**config.mk**
```make
export PLATFORM = asap7
export DESIGN_NAME = irq_controller_flat
export DESIGN_NICKNAME = d
export VERILOG_FILES = /design/src/rtl/irq_pkg.sv /design/src/rtl/irq_controller_if.sv /design/src/rtl/irq_prio_enc.sv /design/src/rtl/irq_controller.sv /design/src/flat_wrapper.sv
export SDC_FILE = /design/constraint.sdc
export NUM_CORES = 1
export LEC_CHECK = 0
export ABC_AREA = 1
export BUFFER_PORTS_ARGS = -buffer_cell BUFx2_ASAP7_75t_R
export CORE_MARGIN = 2
export CORE_UTILIZATION = 48
export CORNER = WC
export CTS_BUF_LIST = BUFx8_ASAP7_75t_R
export DETAILED_ROUTE_END_ITERATION = 16
export GPL_TIMING_DRIVEN = 0
export PLACE_DENSITY = 0.91
export SLEW_MARGIN = 25
export SYNTH_ARGS = -nofsm -noshare
export SYNTH_HDL_FRONTEND = slang
export SYNTH_SLANG_ARGS = --single-unit
```
**constraint.sdc**
```tcl
# times in ps, capacitances in fF
create_clock -name clk -period 445 [get_ports clk]
set_input_delay 44.5 -clock clk [delete_from_list [all_inputs] [get_ports clk]]
set_output_delay 44.5 -clock clk [all_outputs]
set_load 1 [all_outputs]
```
**src/rtl/irq_pkg.sv**
```systemverilog
// rtl/irq_pkg.sv - shared constants and types for the interrupt controller
package irq_pkg;

  localparam int NUM_IRQ = 3;
  localparam int ID_W    = 2;

  // Byte offsets of the registers inside the 16-byte block
  localparam logic [3:0] OFF_MASK  = 4'h0;
  localparam logic [3:0] OFF_PEND  = 4'h4;
  localparam logic [3:0] OFF_INSVC = 4'h8;
  localparam logic [3:0] OFF_CUR   = 4'hC;

  typedef enum logic [1:0] {
    ST_IDLE = 2'd0,
    ST_REQ  = 2'd1,
    ST_SVC  = 2'd2
  } irq_state_e;

endpackage

```
**src/rtl/irq_controller_if.sv**
```systemverilog
// rtl/irq_controller_if.sv - data-memory bus and core handshake signals of the interrupt controller
interface irq_controller_if;

  logic        dmem_we;
  logic [31:0] dmem_addr;
  logic [31:0] dmem_wd;
  logic [31:0] irq_rd;
  logic        irq_req;
  logic [31:0] irq_vec;
  logic        irq_ack;
  logic        irq_eret;

  // Core / bus side
  modport master (
    output dmem_we, dmem_addr, dmem_wd, irq_ack, irq_eret,
    input  irq_rd, irq_req, irq_vec
  );

  // Interrupt controller side
  modport slave (
    input  dmem_we, dmem_addr, dmem_wd, irq_ack, irq_eret,
    output irq_rd, irq_req, irq_vec
  );

endinterface

```
**src/rtl/irq_prio_enc.sv**
```systemverilog
// rtl/irq_prio_enc.sv - fixed-priority encoder, lowest index wins
module irq_prio_enc
  import irq_pkg::*;
(
  input  logic [NUM_IRQ-1:0] req,
  output logic               valid,
  output logic [ID_W-1:0]    id
);

  // Scan from the top down so the lowest set index is the last one written
  always_comb begin
    valid = |req;
    id    = '0;
    for (int i = NUM_IRQ - 1; i >= 0; i--) begin
      if (req[i]) id = ID_W'(i);
    end
  end

endmodule

```
**src/rtl/irq_controller.sv**
```systemverilog
// rtl/irq_controller.sv - edge-detected, masked, single-level interrupt sequencer with register block
module irq_controller
  import irq_pkg::*;
#(
  parameter logic [31:0] BASE_ADDR  = 32'hFFFF_0000,
  parameter logic [31:0] VEC_BASE   = 32'h0000_0100,
  parameter logic [31:0] VEC_STRIDE = 32'h0000_0010
) (
  input  logic               clk,
  input  logic               rst_n,
  input  logic [NUM_IRQ-1:0] IRQ,
  irq_controller_if.slave    bus
);

  logic [NUM_IRQ-1:0] irq_hist_q;
  logic [NUM_IRQ-1:0] mask_q;
  logic [NUM_IRQ-1:0] pend_q;
  logic [NUM_IRQ-1:0] insvc_q;
  logic [ID_W-1:0]    id_q;
  irq_state_e         state_q;
  logic               req_q;
  logic [31:0]        vec_q;

  logic               sel;
  logic [3:0]         off;
  logic               mask_wr;
  logic [NUM_IRQ-1:0] rise;
  logic [NUM_IRQ-1:0] w1c;
  logic [NUM_IRQ-1:0] id_onehot;
  logic [NUM_IRQ-1:0] ack_clr;
  logic               win_valid;
  logic [ID_W-1:0]    win_id;
  logic               unused_wd_bits;

  assign sel       = (bus.dmem_addr[31:4] == BASE_ADDR[31:4]);
  assign off       = bus.dmem_addr[3:0];
  assign mask_wr   = bus.dmem_we && sel && (off == OFF_MASK);
  assign rise      = IRQ & ~irq_hist_q;
  assign w1c       = (bus.dmem_we && sel && (off == OFF_PEND)) ? bus.dmem_wd[NUM_IRQ-1:0] : '0;
  assign id_onehot = NUM_IRQ'(1) << id_q;
  assign ack_clr   = (state_q == ST_REQ && bus.irq_ack) ? id_onehot : '0;

  assign unused_wd_bits = ^bus.dmem_wd[31:NUM_IRQ];

  irq_prio_enc u_prio_enc (
    .req   (pend_q & mask_q),
    .valid (win_valid),
    .id    (win_id)
  );

  // Edge history, mask register and pending bits; a new edge beats any clear
  always_ff @(posedge clk) begin
    if (!rst_n) begin
      irq_hist_q <= '0;
      mask_q     <= '0;
      pend_q     <= '0;
    end else begin
      irq_hist_q <= IRQ;
      if (mask_wr) mask_q <= bus.dmem_wd[NUM_IRQ-1:0];
      pend_q <= (pend_q & ~w1c & ~ack_clr) | rise;
    end
  end

  // Request/acknowledge/return sequencing with registered request and vector
  always_ff @(posedge clk) begin
    if (!rst_n) begin
      state_q <= ST_IDLE;
      id_q    <= '0;
      insvc_q <= '0;
      req_q   <= 1'b0;
      vec_q   <= '0;
    end else begin
      case (state_q)
        ST_IDLE: begin
          if (win_valid) begin
            id_q    <= win_id;
            vec_q   <= VEC_BASE + VEC_STRIDE * 32'(win_id);
            req_q   <= 1'b1;
            state_q <= ST_REQ;
          end
        end
        ST_REQ: begin
          if (bus.irq_ack) begin
            insvc_q <= id_onehot;
            req_q   <= 1'b0;
            state_q <= ST_SVC;
          end
        end
        ST_SVC: begin
          if (bus.irq_eret) begin
            insvc_q <= '0;
            state_q <= ST_IDLE;
          end
        end
        default: begin
          req_q   <= 1'b0;
          state_q <= ST_IDLE;
        end
      endcase
    end
  end

  // Zero-latency register readback; anything unmapped reads as zero
  always_comb begin
    bus.irq_rd = '0;
    if (sel) begin
      case (off)
        OFF_MASK:  bus.irq_rd = 32'(mask_q);
        OFF_PEND:  bus.irq_rd = 32'(pend_q);
        OFF_INSVC: bus.irq_rd = 32'(insvc_q);
        OFF_CUR:   bus.irq_rd = 32'({state_q != ST_IDLE, 1'b0, id_q});
        default:   bus.irq_rd = '0;
      endcase
    end
  end

  assign bus.irq_req = req_q;
  assign bus.irq_vec = vec_q;

endmodule

```
**src/flat_wrapper.sv**
```systemverilog
// flat-port wrapper written by rule: the top's interface ports become plain ports
module irq_controller_flat import irq_pkg::*;
#(
  parameter logic [31:0] BASE_ADDR  = 32'hFFFF_0000,
  parameter logic [31:0] VEC_BASE   = 32'h0000_0100,
  parameter logic [31:0] VEC_STRIDE = 32'h0000_0010
)
  (clk, rst_n, IRQ, bus_dmem_we, bus_dmem_addr, bus_dmem_wd, bus_irq_ack, bus_irq_eret, bus_irq_rd, bus_irq_req, bus_irq_vec);
  irq_controller_if bus_i ();
  input  logic clk;
  input  logic rst_n;
  input  logic [NUM_IRQ-1:0] IRQ;
  input wire logic [$bits(bus_i.dmem_we)-1:0] bus_dmem_we;
  input wire logic [$bits(bus_i.dmem_addr)-1:0] bus_dmem_addr;
  input wire logic [$bits(bus_i.dmem_wd)-1:0] bus_dmem_wd;
  input wire logic [$bits(bus_i.irq_ack)-1:0] bus_irq_ack;
  input wire logic [$bits(bus_i.irq_eret)-1:0] bus_irq_eret;
  output wire logic [$bits(bus_i.irq_rd)-1:0] bus_irq_rd;
  output wire logic [$bits(bus_i.irq_req)-1:0] bus_irq_req;
  output wire logic [$bits(bus_i.irq_vec)-1:0] bus_irq_vec;
  assign bus_i.dmem_we = bus_dmem_we;
  assign bus_i.dmem_addr = bus_dmem_addr;
  assign bus_i.dmem_wd = bus_dmem_wd;
  assign bus_i.irq_ack = bus_irq_ack;
  assign bus_i.irq_eret = bus_irq_eret;
  assign bus_irq_rd = bus_i.irq_rd;
  assign bus_irq_req = bus_i.irq_req;
  assign bus_irq_vec = bus_i.irq_vec;
  irq_controller #(.BASE_ADDR(BASE_ADDR), .VEC_BASE(VEC_BASE), .VEC_STRIDE(VEC_STRIDE)) u_core (.clk(clk), .rst_n(rst_n), .IRQ(IRQ), .bus(bus_i));
endmodule
```
==> results.json, run 1 <==
{
  "clock_latency_ps": 62,
  "syn_inst": 220,
  "row_count": 25,
  "status": "complete, no violations",
  "grt_pass1_vias": 1838,
  "hold_end": "u_core.irq_hist_q[0]$_SDFF_PN0_",
  "die_w_um": 11.1,
  "cts_max_path_buffers": 2,
  "regToRegSetupSlack_ps": 137,
  "clkTransAtPathRegs_ps": 20,
  "grt_usage_pct": 5.69,
  "yosysWarnings": 1,
  "synth-simple-area-share_pct": 40.9,
  "path_max_fanout": 5,
  "setup_viol": 0,
  "slew_headroom_pct": 55.7,
  "utilization_pct": 68.2,
  "peakVddDrop_v": 0.00128,
  "m4_length_um": 97,
  "worstReg2RegEnd": "u_core.insvc_q[0]$_SDFFE_PN0P_",
  "tritoncts": "built",
  "worstSetupEndpointType": "output pin",
  "start_util_pct": 51.4,
  "synth_fa_ha_area_share_pct": 0,
  "cts_hold_repair.buffers": 0,
  "grt_start_max_net_pins": 11,
  "crit_type": "reg2out",
  "vias": 1853,
  "ys_ff_latch": 18,
  "cts_resized": 0,
  "synth_cell_types": 30,
  "max_freq_ghz": 2.80,
  "worst_pin_slew_ps": 142,
  "cts.sinks": 18,
  "fillerInstances": 272,
  "synth_compound_area_share_pct": 14.2,
  "finalWirelength_um": 575,
  "hold_violations": 0,
  "crit_path_start_kind": "flop",
  "synth_top_area_share_pct": 21.4,
  "fp.dieH_um": 11.1,
  "pin_count": 137,
  "hp-start": "IRQ[0]",
  "grt_pass1_wl_um": 893,
  "p_per_area_nw_per_um2": 2880,
  "synth_xor_xnor_area_share_pct": 0,
  "wire_per_inst_um": 1.52,
  "h-tree-depth": 1,
  "finalClockSkew_ps": 1.83,
  "numCtsBuffers": 3,
  "syn_to_final_growth_pct": 32.6,
  "core_area_um2": 47.7,
  "min_period_over_period_pct": 80.2,
  "layout.cells.most_common": "BUFx2",
  "drv_slew": 0,
  "yosysSeqAreaShare_pct": 21.4,
  "hold_class": "in2reg",
  "nets": 402,
  "diodes": 0,
  "multiInputGateArea_um2": 13.5,
  "p_leak_nw": 433,
  "period_needed_ps": 357,
  "place_congestion": 0.500,
  "r2r_cells": 5,
  "syn_area_um2": 24.5,
  "synth.largest_area_cell": "DFFHQNx1",
  "stdcell_count": 378,
  "hpwl_um": 555,
  "final_cell_mix": "BUFx2 (107), TIELOx1 (57), INVx1 (25), DFFHQNx1 (18), NAND2x2 (12)",
  "hold_path_depth": 2,
  "drcViolationCount": 0,
  "wl_m2_um": 158,
  "drtIter0Drc": 8,
  "io_buffers": 49,
  "synth_comb_area_leader": "simple AND/OR/NAND/NOR gates",
  "design.die.area_um2": 124,
  "r2r_start": "u_core.state_q[0]$_SDFFE_PN0P_",
  "cts_setup_buffers": 0,
  "drtAntennaViolNets": 0,
  "dp_cells": 375,
  "fin_setup_tns_ps": 0,
  "crit_arrival_ps": 313,
  "clock-root-buffer": "BUFx8",
  "rsz0062_at_grt": "false",
  "drive_gt1_share_pct": 49.7,
  "drv_cap": 0,
  "grt_overflow": 0,
  "wl_m3_um": 254,
  "crit_required_ps": 401,
  "dr.pass1.iters": 3,
  "via_per_inst": 4.90,
  "seqCellArea_um2": 5.25,
  "syn_avg_cell_area_um2": 0.112,
  "synth_top_cells_by_area": "DFFHQNx1 (21%), BUFx2 (17%), NAND2x2 (7.1%)"
}
## report_power, final
part           switching [W]  leakage (nW)  internal [W]
combinational      0.0000126           376     0.0000122
sequential       0.000000654          47.5     0.0000387
clock              0.0000112          9.90     0.0000179
total              0.0000245           433     0.0000688
## critical path, cell delays in order, from the launching register on
cell,delay (ps)
DFFHQNx1,102
AND2x4,48
INVx1,21
AND4x1,48
BUFx2,32
## layout make-up
class | instances | share of cell area, %
multi-input combinational | 112 | 41.6
sequential | 18 | 16.1
buffer | 59 | 13.3
timing repair buffer | 49 | 11.0
tie | 57 | 7.66
tap | 50 | 4.48
inverter | 30 | 4.30
clock buffer | 3 | 1.61
## stage by stage
step                total power, W  hold slack (ps)  instance area, um2  worst slack (ps)
finish                   0.0000938             16.3                32.5              87.9
global placement         0.0000648             79.1                32.0               112
CTS                      0.0000932             16.0                32.5              85.7
global route             0.0000967             16.1                32.5              76.2
detailed placement       0.0000652             81.3                32.0               109
floorplan                0.0000576             57.6                27.0               145
## Yosys cell counts
cell and number:
BUFx3 1, AOI21x1 10, INVx2 4, NAND3x1 5, AND2x4 4, AND4x1 2
OA21x2 3, NAND2x1 10, NAND2x2 12, AND2x2 10, OR4x1 1, OR3x1 5
NOR3x2 1, AO21x1 6, DFFHQNx1 18, TIELOx1 1, NOR3x1 4, OAI21x1 7
BUFx2 58, AO22x1 2, OA22x2 2, AND3x2 1, OA211x2 1, NAND3x2 2
NOR2x1 8, AND3x4 1, INVx1 25, AND3x1 5, INVx3 1, NOR2x2 10
## worst max path at each step
stage / start / end / slack [ps] / depth (start not counted)
floorplan: u_core.state_q[1]$_SDFFE_PN0P_ / u_core.id_q[0]$_SDFFE_PN0P_ / 145 / 5
finish: u_core.state_q[1]$_SDFFE_PN0P_ / bus_irq_rd[3] / 88 / 4
detailed placement: bus_dmem_addr[0] / bus_irq_rd[2] / 109 / 8
CTS: u_core.state_q[1]$_SDFFE_PN0P_ / bus_irq_rd[3] / 86 / 4
global placement: bus_dmem_addr[0] / bus_irq_rd[2] / 112 / 8
global route: u_core.state_q[1]$_SDFFE_PN0P_ / bus_irq_rd[3] / 76 / 4
## state kept, by name, summed over array words and instances, names as in the netlist
register / flops
u_core.state_q: 2
u_core.pend_q: 3
u_core.bus.irq_req: 1
u_core.bus.irq_vec: 2
u_core.irq_hist_q: 3
u_core.id_q: 1
u_core.insvc_q: 3
u_core.mask_q: 3
## layer usage
metal  GRT usage (%)  vias up  share of wire [%]
M5              3.47        0                 11
M6                 0        0                  0
M3              11.1      151                 44
M7                 0        -                  0
M4              4.67       60                 17
M2              8.79      850                 27
M1                 -      792                  -
## logic make-up (layout without fill, tap and decap cells)
| family | count (synthesis) | in the layout |
|---|---|---|
| AND/OR/NAND/NOR | 81 | 81 |
| other | 1 | 57 |
| buffers and inverters | 89 | 141 |
| AO/OA/AOI/OAI | 31 | 31 |
| flip-flops | 18 | 18 |
No activity file was read; power rests on OpenSTA's default activity.
==> run 2, diff against run 1 <==
- CORE_UTILIZATION: 48 -> 44
- PLACE_DENSITY: 0.91 -> 0.84
- clock period: 445 -> 340 ps (I/O delays scaled with it)
==> results.json, run 2 (same netlist as run 1, synthesis figures left out) <==
{
  "start_util_pct": 45.5,
  "hold_path_depth": 2,
  "grt_overflow": 0,
  "die_w_um": 11.5,
  "cts.sinks": 18,
  "crit_start": "u_core.state_q[0]$_SDFFE_PN0P_",
  "clock-root-buffer": "BUFx8",
  "grt_pass1_vias": 1859,
  "p_per_area_nw_per_um2": 3750,
  "min_period_over_period_pct": 96.8,
  "hpwl_um": 533,
  "design.die.area_um2": 131,
  "period_needed_ps": 329,
  "regToRegSetupSlack_ps": 29,
  "hold_class": "in2reg",
  "cts_hold_repair.buffers": 0,
  "slowest_stage": "DFFHQNx1",
  "cts_max_path_buffers": 2,
  "io_buffers": 49,
  "vias": 1800,
  "crit_required_ps": 306,
  "crit_arrival_ps": 295,
  "diodes": 0,
  "r2r_cells": 5,
  "drtIter0Drc": 10,
  "drv_cap": 0,
  "layout.cells.most_common": "BUFx2",
  "status": "complete, no violations",
  "wire_per_inst_um": 1.46,
  "placed_area_um2": 32.1,
  "drv_slew": 0,
  "path_max_fanout": 5,
  "cp_slowest_stage_delay_ps": 90,
  "crit_type": "reg2out",
  "cp_top_family": "simple AND/OR/NAND/NOR gates",
  "crit_chain": "AND2x4 > INVx1 > AND4x1 > BUFx2",
  "drive_gt1_share_pct": 50.2,
  "cp.buffers_inverters": 2,
  "h-tree-depth": 1,
  "finalClockSkew_ps": 2.09,
  "final_area_um2": 32.7,
  "tritoncts": "built",
  "nets": 403,
  "syn_to_final_growth_pct": 33.5,
  "clock_latency_ps": 62,
  "pin_count": 137,
  "clkTransAtPathRegs_ps": 20,
  "core_area_um2": 53.9,
  "p_leak_nw": 436,
  "dr.pass1.iters": 3,
  "hold_violations": 0,
  "fin_setup_tns_ps": 0,
  "grt_start_max_net_pins": 11,
  "peakVddDrop_v": 0.00187,
  "numCtsBuffers": 3,
  "r2r_start": "u_core.state_q[0]$_SDFFE_PN0P_",
  "finalWirelength_um": 559,
  "slew_headroom_pct": 56.7,
  "final_cell_mix": "BUFx2 (108), TIELOx1 (57), INVx1 (24), DFFHQNx1 (18), NAND2x2 (12)",
  "row_count": 27,
  "fp.dieH_um": 11.5,
  "worstSetupEndpointType": "output pin",
  "setup_viol": 0,
  "cp-endpoint": "bus_irq_rd[3]",
  "drtAntennaViolNets": 0,
  "worstReg2RegEnd": "u_core.insvc_q[2]$_SDFFE_PN0P_",
  "via_per_inst": 4.70,
  "drcViolationCount": 0,
  "worst_pin_slew_ps": 139,
  "max_freq_ghz": 3.04,
  "crit_path_start_kind": "flop",
  "rsz0062_at_grt": "false",
  "place_congestion": 0.522,
  "grt_pass1_wl_um": 904,
  "grt_usage_pct": 5.23,
  "worst-path-stages": 4
}
run 2: cell count changes in the layout (fill, tap and decap cells not counted), sizes merged:
| cell | delta |
|---|---|
| BUF | +1 |
run 2: per-layer routing:
metal / routed length, um / part of all wire [%] / track usage (%)
M5: 66 / 12 / 3.19
M7: 0 / 0 / 0
M3: 222 / 40 / 9.16
M6: 0 / 0 / 0
M4: 100 / 18 / 4.78
M2: 168 / 30 / 8.95
run 2: worst min path at each step:
stage / from / slack [ps] / endpoint
after floorplan: IRQ[0] / 47 / u_core.irq_hist_q[0]$_SDFF_PN0_
final: IRQ[0] / 5 / u_core.irq_hist_q[0]$_SDFF_PN0_
after global routing: IRQ[0] / 5 / u_core.irq_hist_q[0]$_SDFF_PN0_
after global placement: IRQ[1] / 74 / u_core.irq_hist_q[1]$_SDFF_PN0_
after detailed placement: IRQ[0] / 74 / u_core.irq_hist_q[0]$_SDFF_PN0_
after CTS: IRQ[0] / 5 / u_core.irq_hist_q[0]$_SDFF_PN0_
run 2: report_power, final:
part	switching, W	internal, W
combinational	0.0000164	0.0000159
clock	0.0000149	0.0000235
sequential	0.000000843	0.0000507
run 2: area by class of cell:
cell class	count	area, um2
Timing Repair Buffer	50	3.65
Inverter	30	1.41
Tie cell	57	2.49
Clock buffer	3	0.525
Multi-Input combinational cell	112	13.5
Sequential cell	18	5.25
Buffer	59	4.32
Fill cell	303	21.2
Tap cell	54	1.57
run 2: stage by stage:
step,setup WS [ps],cells,hold WS [ps],total power [W],util (%)
floorplan,40.3,276,47.1,0.0000752,-
global placement,26.3,379,73.7,0.0000847,59.6
detailed placement,25.3,379,73.6,0.0000851,59.6
CTS,8.13,383,4.99,0.000123,60.7
global route,1.07,383,5.02,0.000127,60.7
finish,10.9,383,5.21,0.000123,60.7
run 2: what timing repair did:
action                                  4_1_cts  5_1_grt
gates cloned                                  0        0
setup buffers                                 1        0
resized for setup                             0        1
endpoints found under the setup margin        1        1
run 2: worst register-to-register path: stages (launching register included):
cell and delay (ps):
DFFHQNx1 90, INVx1 35, AND3x2 61, AND3x1 51, AO21x1 28, AND2x2 28
==> run 3, diff against run 2 <==
- CORE_ASPECT_RATIO: default -> 2
==> results.json, run 3 (same netlist as run 1, synthesis figures left out) <==
{
  "design.die.area_um2": 135,
  "fp.dieH_um": 14.6,
  "tritoncts": "built",
  "p_per_area_nw_per_um2": 3910,
  "slew_headroom_pct": 53.7,
  "p_leak_nw": 444,
  "cts.sinks": 18,
  "placed_area_um2": 32.8,
  "cts_max_path_buffers": 2,
  "rsz0062_at_grt": "false",
  "io_buffers": 49,
  "peakVddDrop_v": 0.00357,
  "grt_overflow": 0,
  "h-tree-depth": 1,
  "numCtsBuffers": 3,
  "drv_cap": 0,
  "clock_latency_ps": 63,
  "layout.cells.most_common": "BUFx2",
  "core_area_um2": 53.2,
  "crit_arrival_ps": 298,
  "wire_per_inst_um": 1.47,
  "start_util_pct": 46.1,
  "via_per_inst": 4.63,
  "power_w": 0.000132,
  "dp_cells": 401,
  "setup_ws_ps": 8.49,
  "crit_path_start_kind": "flop",
  "hpwl_um": 563,
  "grt_pass1_vias": 1993,
  "syn_to_final_growth_pct": 37.5,
  "place_ws_ps": 21.5,
  "place_congestion": 0.534,
  "crit_required_ps": 306,
  "drv_slew": 0,
  "status": "complete, no violations",
  "pin_count": 137,
  "slowest_stage": "DFFHQNx1",
  "stdcell_count": 408,
  "final_area_um2": 33.7,
  "die_w_um": 9.28,
  "drtIter0Drc": 7,
  "drtAntennaViolNets": 0,
  "fin_setup_tns_ps": 0,
  "drcViolationCount": 0,
  "grt_pass1_wl_um": 967,
  "grt_usage_pct": 5.51,
  "nets": 405,
  "grt_start_max_net_pins": 11,
  "clock-root-buffer": "BUFx8",
  "dr.pass1.iters": 2,
  "crit_type": "reg2out",
  "setup_viol": 0,
  "cp_slowest_stage_delay_ps": 91,
  "diodes": 0,
  "clkTransAtPathRegs_ps": 22,
  "period_needed_ps": 332,
  "worstSetupEndpointType": "output pin",
  "vias": 1891,
  "worst_pin_slew_ps": 148,
  "crit_chain": "AND2x4 > INVx1 > AND4x1 > BUFx2",
  "min_period_over_period_pct": 97.5,
  "hold_violations": 0,
  "drive_gt1_share_pct": 51.2,
  "finalClockSkew_ps": 2.29,
  "max_freq_ghz": 3.02,
  "row_count": 38,
  "hold_class": "in2reg",
  "path_max_fanout": 5,
  "cts_hold_repair.buffers": 0,
  "final_cell_mix": "BUFx2 (110), TIELOx1 (57), INVx1 (22), DFFHQNx1 (18), NAND2x2 (12)",
  "finalWirelength_um": 600
}
-- run 3: changes by cell type in the layout (fill, tap and decap cells not counted), sizes merged --
cell / delta
BUF: +3
-- run 3: where the power goes --
part / switching, W / internal (W)
logic: 0.0000167 / 0.0000160
clock network: 0.0000162 / 0.0000311
registers: 0.000000928 / 0.0000506
total: 0.0000338 / 0.0000977
-- run 3: worst max-delay path: cells and delay by family, from the launching register on --
family | cells | cell delay [ps]
buffers and inverters | 2 | 51
flip-flops | 1 | 91
AND/OR/NAND/NOR | 2 | 92
-- run 3: routing by layer --
metal  wire length [um]  global-route usage [%]  vias to the layer above
M1                    -                       -                      799
M2                  159                    7.89                      889
M3                  272                    10.8                      154
M4                  108                    4.90                       49
M5                   60                    3.70                        0
M6                    0                       0                        0
M7                    0                       0                        -
-- run 3: what timing repair did --
action | CTS | global route
gates resized for setup | 0 | 3
setup endpoints to repair | 1 | 3
pin swaps | 0 | 1
setup buffers | 1 | 2
-- run 3: metrics by stage --
step                      util, %  hold WS [ps]
after floorplan                 -          47.1
after global routing         63.4          3.31
after CTS                    63.1          3.88
after global placement       61.6          73.1
after detailed placement     61.6          73.5
final                        63.4          3.60
-- run 3: area by class of cell --
| class | count | area (um2) |
|---|---|---|
| plain buffers | 59 | 4.32 |
| clock buffers | 4 | 0.700 |
| fillers | 274 | 19.4 |
| inverters | 30 | 1.44 |
| multi-input cells | 112 | 13.5 |
| flip-flops and latches | 18 | 5.25 |
| well taps | 76 | 2.22 |
| tie cells | 57 | 2.49 |
| repair buffers | 52 | 3.79 |
-- run 3: path summary, 6_finish.rpt --
kind / startpoint / endpoint / slack (ps) / cells after the start
setup / recovery: u_core.state_q[0]$_SDFFE_PN0P_ / bus_irq_rd[3] / 8 / 4
hold / removal: IRQ[2] / u_core.irq_hist_q[2]$_SDFF_PN0_ / 4 / 2
setup reg to reg: u_core.state_q[0]$_SDFFE_PN0P_ / u_core.insvc_q[1]$_SDFFE_PN0P_ / 24 / 5
hold reg to reg: u_core.bus.irq_vec[8]$_SDFFE_PN0P_ / u_core.bus.irq_vec[8]$_SDFFE_PN0P_ / 79 / 1
